## src/rtl/key_press_conditioner.sv

```systemverilog
// ============================================================================
// Module  : key_press_conditioner
// Purpose : Turns a raw, bouncy, active-low pushbutton into clean one-cycle press pulses,
//           a debounced held level and a modulo-256 press count. Optional auto-repeat
//           is enabled by defining KEY_AUTOREPEAT_EN.
// Revision: 1.0 - initial release
// ============================================================================
`default_nettype none

module key_press_conditioner #(
    parameter int DEBOUNCE_CYCLES = 8,
    parameter int CNT_W           = 4
`ifdef KEY_AUTOREPEAT_EN
    ,
    parameter int REPEAT_DELAY    = 384,
    parameter int REPEAT_PERIOD   = 76,
    parameter int RPT_W           = 9
`endif
) (
    input  logic       clk,
    input  logic       reset,
    input  logic       key_n,
    output logic       press,
    output logic       held,
    output logic [7:0] press_count
);

`ifdef KEY_AUTOREPEAT_EN
    typedef enum logic [1:0] {
        ST_IDLE   = 2'd0,
        ST_DOWN   = 2'd1,
        ST_REPEAT = 2'd2
    } state_t;
`else
    typedef enum logic {
        ST_IDLE = 1'b0,
        ST_DOWN = 1'b1
    } state_t;
`endif

    logic             sync1_q, sync1_d;
    logic             sync2_q, sync2_d;
    logic [CNT_W-1:0] dcnt_q, dcnt_d;
    logic             held_q, held_d;
    logic             press_q, press_d;
    logic [7:0]       count_q, count_d;
    state_t           state_q, state_d;
`ifdef KEY_AUTOREPEAT_EN
    logic [RPT_W-1:0] rcnt_q, rcnt_d;
`endif

    // Synchroniser and debounce: held changes only after the synchronised key has
    // disagreed with it for DEBOUNCE_CYCLES+1 consecutive edges.
    always_comb begin
        sync1_d = ~key_n;
        sync2_d = sync1_q;
        dcnt_d  = '0;
        held_d  = held_q;
        if (sync2_q != held_q) begin
            if (dcnt_q == CNT_W'(DEBOUNCE_CYCLES)) begin
                held_d = ~held_q;
            end else begin
                dcnt_d = dcnt_q + CNT_W'(1);
            end
        end
    end

    // Press FSM reacts to the debounced level in the same edge it changes.
    always_comb begin
        state_d = state_q;
        press_d = 1'b0;
        count_d = count_q;
`ifdef KEY_AUTOREPEAT_EN
        rcnt_d  = rcnt_q;
`endif
        case (state_q)
            ST_IDLE: begin
                if (held_d) begin
                    state_d = ST_DOWN;
                    press_d = 1'b1;
`ifdef KEY_AUTOREPEAT_EN
                    rcnt_d  = '0;
`endif
                end
            end
            ST_DOWN: begin
                if (!held_d) begin
                    state_d = ST_IDLE;
                end
`ifdef KEY_AUTOREPEAT_EN
                else if (rcnt_q == RPT_W'(REPEAT_DELAY - 1)) begin
                    state_d = ST_REPEAT;
                    press_d = 1'b1;
                    rcnt_d  = '0;
                end else begin
                    rcnt_d = rcnt_q + RPT_W'(1);
                end
`endif
            end
`ifdef KEY_AUTOREPEAT_EN
            ST_REPEAT: begin
                if (!held_d) begin
                    state_d = ST_IDLE;
                end else if (rcnt_q == RPT_W'(REPEAT_PERIOD - 1)) begin
                    press_d = 1'b1;
                    rcnt_d  = '0;
                end else begin
                    rcnt_d = rcnt_q + RPT_W'(1);
                end
            end
`endif
            default: state_d = ST_IDLE;
        endcase
        if (press_d) begin
            count_d = count_q + 8'd1;
        end
    end

    always_ff @(posedge clk or posedge reset) begin
        if (reset) begin
            sync1_q <= 1'b0;
            sync2_q <= 1'b0;
            dcnt_q  <= '0;
            held_q  <= 1'b0;
            press_q <= 1'b0;
            count_q <= 8'd0;
            state_q <= ST_IDLE;
`ifdef KEY_AUTOREPEAT_EN
            rcnt_q  <= '0;
`endif
        end else begin
            sync1_q <= sync1_d;
            sync2_q <= sync2_d;
            dcnt_q  <= dcnt_d;
            held_q  <= held_d;
            press_q <= press_d;
            count_q <= count_d;
            state_q <= state_d;
`ifdef KEY_AUTOREPEAT_EN
            rcnt_q  <= rcnt_d;
`endif
        end
    end

    assign press       = press_q;
    assign held        = held_q;
    assign press_count = count_q;

endmodule

`default_nettype wire
```

## config.mk

```make
export PLATFORM = asap7
export DESIGN_NAME = key_press_conditioner
export DESIGN_NICKNAME = d
export VERILOG_FILES = /design/src/rtl/key_press_conditioner.sv
export SDC_FILE = /design/constraint.sdc
export NUM_CORES = 1
export LEC_CHECK = 0
export ABC_CLOCK_PERIOD_IN_PS = 165
export BUFFER_PORTS_ARGS = -buffer_cell BUFx2_ASAP7_75t_R
export CAP_MARGIN = 20
export CORE_MARGIN = 1
export CORE_UTILIZATION = 52
export CORNER = BC
export CTS_BUF_LIST = BUFx4_ASAP7_75t_R BUFx8_ASAP7_75t_R
export DETAILED_ROUTE_END_ITERATION = 10
export GPL_ROUTABILITY_DRIVEN = 1
export PLACE_DENSITY = 0.78
export SYNTH_ARGS = -nofsm -noshare
export SYNTH_HDL_FRONTEND = slang
export SYNTH_SLANG_ARGS = --single-unit
export TNS_END_PERCENT = 20
```

## constraint.sdc

```tcl
# times in ps, capacitances in fF
create_clock -name clk -period 165 [get_ports clk]
set_input_delay 16.5 -clock clk [delete_from_list [all_inputs] [get_ports clk]]
set_output_delay 16.5 -clock clk [all_outputs]
set_load 5 [all_outputs]
```

# Yosys cells after proc, flatten, opt, wreduce, memory -nomap -nowiden
# Cells that the tools add are included.
[classes]
add_sub_neg = 2
eq_ne = 2
n_mux = 6
bitwise_logic = 2
[op_table]
columns = ["operator", "count"]
rows = [
  ["8-bit by 1-bit adder with 8-bit output (second input constant)", 1],
  ["4-bit two-way mux", 2],
  ["4-bit by 1-bit adder with 4-bit output (second input constant)", 1],
  ["4-bit == test (second input constant)", 1],
  ["1-bit two-way mux", 4],
  ["1-bit inverter", 2],
  ["1-bit != test", 1],
]
[word_totals]
regBits = 17
input_bits = 3
out_inout_bits = 10
elab_cells = 19

# Depth between registers and ports, before layout
# Gate-level depths: netlist of the first run.
[logic_depth]
word_depth = 5
depth_mapped = 6

# Worst setup path before layout of the first run
# No wires, ideal clock.
[synth_timing]
kind = "register to register"
start = "register held_q, in the netlist held"
end = "register count_q[4], in the netlist press_count[4]"
setup_time_ps = 15.6
t_arrival_ps = 167.9
t_required_ps = 149.4
slack_ps = -18.5
stages_incl_launch_ff = 6
cell_sequence = "DFFASRHQNx1 -> INVx1 -> OR5x1 -> BUFx6f -> OR5x1 -> XNOR2x1"
[synth_via]
elab_chain_len = 5
[synth_rtl]
columns = ["item", "line_no", "rtl"]
rows = [
  ["start, declared", "44", "logic held_q, held_d;"],
  ["start signal, assigned", "135", "held_q <= held_d;"],
  ["1-bit inverter", "61", "held_d = ~held_q;"],
  ["1-bit two-way mux", "60", "if (dcnt_q == CNT_W'(DEBOUNCE_CYCLES)) begin"],
  ["1-bit two-way mux (*)", "59", "if (sync2_q != held_q) begin"],
  ["1-bit two-way mux (*)", "78", "if (held_d) begin"],
  ["1-bit two-way mux (*)", "76", "case (state_q)"],
  ["end signal, assigned", "137", "count_q <= count_d;"],
  ["end, declared", "46", "logic [7:0] count_q, count_d;"],
]
# Every way passes the cells marked *; elsewhere a longest branch is shown, timed or not.
# A chain may end at the register's enable or synchronous reset.

# Final worst setup path of the first run
[layout_timing]
start = "register dcnt_q[1]"
end = "register count_q[1], in the netlist press_count[1]"
[layout_via]
elab_chain_len = 5
[layout_rtl]
columns = ["item", "line_no", "rtl"]
rows = [
  ["start, declared", "43", "logic [CNT_W-1:0] dcnt_q, dcnt_d;"],
  ["start signal, assigned", "134", "dcnt_q <= dcnt_d;"],
  ["4-bit == test", "60", ""],
  ["1-bit two-way mux", "60", ""],
  ["1-bit two-way mux", "59", ""],
  ["1-bit two-way mux", "78", ""],
  ["1-bit two-way mux", "76", ""],
]
# Every way passes these cells.

==> flow_metrics.tcl, run 1 <==
set metrics [dict create \
    dieArea_um2 45.3 \
    cts_buffer_depth 2 \
    crit_fanout 8 \
    cts_tree "done" \
    final_area_um2 15.1 \
    ys_ff_latch 16 \
    synth-adder-area-share_pct 0 \
    grt_pass1_vias 703 \
    period_needed_ps 166 \
    boundaryPins 13 \
    avgViaCountPerCell 4.86 \
    swShare_pct 32.5 \
    p_clk_share_pct 32.8 \
    final_core_utilization_pct 69.8 \
    relSlewSlack_pct 69.2 \
    place_area_um2 14.3 \
    worst_slack_ps -0.953 \
    status "complete, but fails checks" \
    nNetsFinal 113 \
    h-tree-depth 1 \
    p_int_mw 0.238 \
    num_antenna_cells 0 \
    drive_above_1_share_pct 39.4 \
    rows 17 \
    area_delta_synth_final_pct 29.4 \
    synthDistinctLibCells 25 \
    layout_common_cells "DFFASRHQNx1, TIEHIx1, INVx1, BUFx2, BUFx3" \
    dp.final_hpwl_um 126 \
    power_density_mw_per_mm2 23400 \
    final-hold-violation-count 0 \
    synthXorXnorAreaFrac_pct 14.5 \
    die_w_um 6.73 \
    ir_drop_mv 8.48 \
    critPathKind "reg2reg" \
    crit_path_start_kind "flip-flop" \
    rsz0062_at_grt "yes" \
    gr-usage-all-layers_pct 5.32 \
    arrival_ps 190 \
    vias 695 \
    synth_comb_area_leader "simple AND/OR/NAND/NOR gates" \
    drc_errors 0 \
    slew_violations 0 \
    postRouteAntennaNets 0 \
    start_util_pct 54.0 \
    endpoint_kind "flip-flop" \
    setup_viol 2 \
    clock_latency_ps 37 \
    synth_cells 72 \
    hold_class "in2reg" \
    post-place-ws_ps -6.45 \
    portBuffers 12 \
    critPathRequiredTime_ps 189 \
    worst_slew_pin_slew_ps 98.5 \
    wirelength_um 165 \
    grt_max_degree 17 \
    clkTransAtPathRegs_ps 14 \
    drt_iter0_drc 12 \
    routedWlPerCell_um 1.15 \
    gp_congestion 0.508 \
    multi_input_area_um2 4.32 \
    cts_buffers 3 \
    syn_area_um2 11.6 \
    p_switching_mw 0.115 \
    gr-total-overflow 0 \
    cap_violations 0 \
    fillers 114 \
    core_area_um2 21.6 \
    seq_area_frac_synth_pct 52.1 \
    clockRootBuffer "BUFx4" \
    grt_pass1_wl_um 292 \
    dr.pass1.iters 2 \
    post-route-period-util_pct 101 \
    violations "setup timing" \
    finalClockSkew_ps 1.82 \
    yosys_warnings 1 \
    seqPwrFrac_pct 35.8 \
    finalPower_mw 0.353 \
    p_leak_nw 7.60 \
    cts.sinks 16 \
    synth_compound_area_share_pct 4.76 \
    clock.fmax_mhz 6030 \
    p_comb_share_pct 31.4 \
    die_h_um 6.73 \
    regArea_um2 6.07 \
    synth-simple-area-share_pct 17.7 \
    syn_area_per_cell_um2 0.162 \
]
timing repair:
item / 4_1_cts / 5_1_grt
gates resized for setup: 1 / 0
hold buffers: 3 / 0
hold endpoints to repair: 4 / 0
endpoints found under the setup margin: 8 / 6
pin swaps: 0 / 2
setup buffers: 1 / 0
power groups by stage:
stage / Sequential (mW) / Combinational (mW) / Clock, mW
after CTS: 0.126 / 0.111 / 0.117
after global routing: 0.127 / 0.115 / 0.122
after detailed placement: 0.129 / 0.108 / 0
final: 0.126 / 0.111 / 0.116
after global placement: 0.129 / 0.107 / 0
after floorplan: 0.127 / 0.0963 / 0
state kept, by name (all words and copies together) (netlist names):
| name | count |
|---|---|
| dcnt_q | 4 |
| held | 1 |
| press | 1 |
| press_count | 8 |
| sync1_q | 1 |
| sync2_q | 1 |
cell type report:
type                       count  share of cell area (%)
timing repair buffer          23                    11.9
clock buffer                   4                    3.19
multi-input combinational     34                    28.7
tie                           16                    4.65
inverter                      16                    4.74
tap                           34                    6.58
sequential                    16                    40.3
layer usage:
metal	wire, um	vias up	global-route usage [%]	share of wire (%)
M5	5	0	2.19	3.0
M7	0	-	0	0
M2	60	381	10.9	36
M3	86	31	10.6	52
M4	12	10	2.43	7.3
M6	0	0	0	0
M1	-	273	-	-
synth_stat cells:
cell type,instances,area share [%]
AOI21x1,1,1.0
OR3x4,3,3.4
AND4x1,1,0.88
AO21x1,1,0.75
OR5x1,3,3.0
TIEHIx1,1,0.38
OR3x1,1,0.75
BUFx6f,2,2.5
BUFx2,2,1.3
NAND2x2,1,1.3
OR4x2,3,3.0
NAND2x1,1,0.75
AND3x1,1,0.75
OR2x2,1,0.75
AND2x2,1,0.75
XOR2x2,2,2.8
OAI21x1,2,2.0
XNOR2x1,6,9.0
BUFx3,1,0.75
XNOR2x2,2,2.8
NOR2x1,2,1.5
OR4x1,1,0.88
INVx1,16,6.0
OA211x2,1,1.0
DFFASRHQNx1,16,52
cells by family (layout without fill, tap and decap cells):
logic type             count (synthesis)  in the layout
AO/OA/AOI/OAI                          5              5
XOR/XNOR                              10             10
buffers and inverters                 21             43
flip-flops                            16             16
other                                  1             16
AND/OR/NAND/NOR                       19             19
through the flow:
step | TNS (ps) | instances | hold slack, ps
CTS | -1.73 | 143 | 2.98
floorplan | -48.2 | 87 | 10.0
global route | -12.0 | 143 | 3.07
finish | -1.87 | 143 | 3.61
global placement | -12.0 | 135 | 21.3
detailed placement | -24.1 | 135 | 21.5
worst paths after layout:
path | from | slack, ps | end | depth (start not counted)
hold reg to reg | sync1_q | 32 | sync2_q | 1
hold / removal | key_n | 4 | sync1_q | 4
setup / recovery | dcnt_q[1] | -1 | press_count[1] | 5
setup reg to reg | dcnt_q[1] | -1 | press_count[1] | 5
min in group asynchronous | reset | 10 | press | 3
max in group asynchronous | reset | 135 | press_count[1] | 3
critical path, stage by stage (launching register included):
cell	delay (ps)
DFFASRHQNx1	49
NAND2x2	10
OR5x2	43
BUFx3	19
NOR2x1	8
XNOR2x2	22
(Power assumes the default switching activity.)
==> inputs of run 2 (changes only) <==
- SKIP_LAST_GASP: unset -> 1
==> run 2 against run 1 <==
Against the previous run:
- first-iteration DRC count unchanged
- sequential power about the same
- total power barely moved
- maximum frequency fell by 0.18%
- the run still ends with setup timing unresolved
- wire length grew 0.61%
- flip-flop and latch count unchanged
- die area is the same
- via count stayed put
- highest routed layer unchanged
- critical path depth unchanged
- largest cell class unchanged
- register-to-register slack about the same
==> flow_metrics.tcl, run 2 (synthesis gave the netlist of run 1 again) <==
set metrics [dict create \
    status "complete, but fails checks" \
    violations "setup timing" \
    die_h_um 6.73 \
    drive_above_1_share_pct 39.4 \
    arrival_ps 190 \
    layout_common_cells "DFFASRHQNx1, TIEHIx1, INVx1, BUFx2, BUFx3" \
    cts.sinks 16 \
    core_area_um2 21.6 \
    regArea_um2 6.07 \
    cap_violations 0 \
    area_delta_synth_final_pct 29.4 \
    routedWlPerCell_um 1.16 \
    dp.final_hpwl_um 126 \
    reg2reg_from "dcnt_q[1]" \
    clock.fmax_mhz 6020 \
    fillers 114 \
    p_leak_nw 7.60 \
    rsz0062_at_grt "yes" \
    wl_m3_um 87 \
    drt_iter0_drc 12 \
    final-hold-violation-count 0 \
    postRouteAntennaNets 0 \
    critPathKind "reg2reg" \
    finalPower_mw 0.353 \
    boundaryPins 13 \
    gp_congestion 0.508 \
    h-tree-depth 1 \
    dr.pass1.iters 2 \
    crit_chain "NAND2x2, OR5x2, BUFx3, NOR2x1, XNOR2x2" \
    wl_m2_um 60 \
    slew_violations 0 \
    multi_input_area_um2 4.32 \
    avgViaCountPerCell 4.86 \
    setup_viol 2 \
    finalClockSkew_ps 1.84 \
    dieArea_um2 45.3 \
    path_buf_inv 1 \
    holdPathEnd "sync1_q" \
    gr-total-overflow 0 \
    largest_register_ffs 8 \
    portBuffers 12 \
    wirelength_um 166 \
    crit_path_start_kind "flip-flop" \
    cts_buffers 3 \
    gr-usage-all-layers_pct 5.32 \
    place_area_um2 14.3 \
    clockRootBuffer "BUFx4" \
    max_stage_delay_ps 49 \
    ff2ff_path_depth 5 \
    grt_max_degree 17 \
    period_needed_ps 166 \
    endpoint_kind "flip-flop" \
    crit_fanout 8 \
    die_w_um 6.73 \
    num_antenna_cells 0 \
    cts_buffer_depth 2 \
    vias 695 \
    rows 17 \
    worst_slew_pin_slew_ps 99.2 \
    post-route-period-util_pct 101 \
    start_util_pct 54.0 \
    hold_class "in2reg" \
    clkTransAtPathRegs_ps 14 \
    relSlewSlack_pct 69.0 \
    holdPathStages 4 \
    final_area_um2 15.1 \
    critPathRequiredTime_ps 189 \
    worst_slack_ps -1.25 \
    ir_drop_mv 8.48 \
    clock_latency_ps 37 \
    drc_errors 0 \
    grt_pass1_wl_um 292 \
    cts_tree "done" \
    cp_top_family "simple AND/OR/NAND/NOR gates" \
    power_density_mw_per_mm2 23400 \
    grt_pass1_vias 703 \
    startpoint "dcnt_q[1]" \
    crit_slowest_cell "DFFASRHQNx1" \
    reg2reg_to "press_count[1]" \
    reg2reg_slack_ps -1 \
    nNetsFinal 113 \
    m4_length_um 12 \
    hp-start "key_n" \
]
-- run 2: cell counts in the layout (fill, tap and decap cells not counted) --
Identical to the previous run, type by type.
-- run 2: routing by layer --
layer  vias to the layer above  GRT usage (%)  part of all wire (%)
M7                           -              0                     0
M2                         382           10.9                    36
M3                          28           10.6                    52
M5                           0           2.19                   3.0
M1                         273              -                     -
M6                           0              0                     0
M4                          12           2.43                   7.2
-- run 2: cell type report --
type	count	share of cell area (%)
Clock buffer	4	3.19
Inverter	16	4.74
Multi-Input combinational cell	34	28.7
Sequential cell	16	40.3
Tap cell	34	6.58
Tie cell	16	4.65
Timing Repair Buffer	23	11.9
-- run 2: timing repair --
item	CTS	global route
hold buffers	3	0
gates resized for setup	1	0
setup buffers	1	0
setup endpoints to repair	8	6
hold endpoints to repair	4	0
-- run 2: worst max-delay path by stage --
stage / to / slack, ps / cells past startpoint
after floorplan: press_count[7] / -12 / 5
after global placement: press_count[1] / -4 / 4
after detailed placement: press_count[1] / -6 / 4
after CTS: press_count[7] / -1 / 4
after global routing: press_count[1] / -4 / 5
final: press_count[1] / -1 / 5
-- run 2: stage by stage --
stage	hold slack, ps	utilization (%)	setup TNS [ps]	setup WS [ps]	instances
final	3.53	69.8	-2.41	-1.25	143
after floorplan	10.0	-	-48.2	-11.9	87
after detailed placement	21.5	66.1	-24.1	-6.45	135
after CTS	2.98	69.8	-1.73	-1.16	143
after global placement	21.3	66.1	-12.0	-4.21	135
after global routing	3.07	69.8	-12.7	-4.20	143
-- run 2: power by group --
part | internal [mW] | leakage, nW | switching, mW | total, mW
Clock | 0.0706 | 0.381 | 0.0452 | 0.116
Sequential | 0.113 | 1.66 | 0.0137 | 0.126
Combinational | 0.0547 | 5.57 | 0.0560 | 0.111
Total | 0.238 | 7.60 | 0.115 | 0.353
-- run 2: worst register-to-register path: cells and delay by family, from the launching register on --
| kind | cells | stage delay [ps] |
|---|---|---|
| XOR/XNOR | 1 | 22 |
| AND/OR/NAND/NOR | 3 | 61 |
| flip-flops | 1 | 49 |
| buffers and inverters | 1 | 20 |
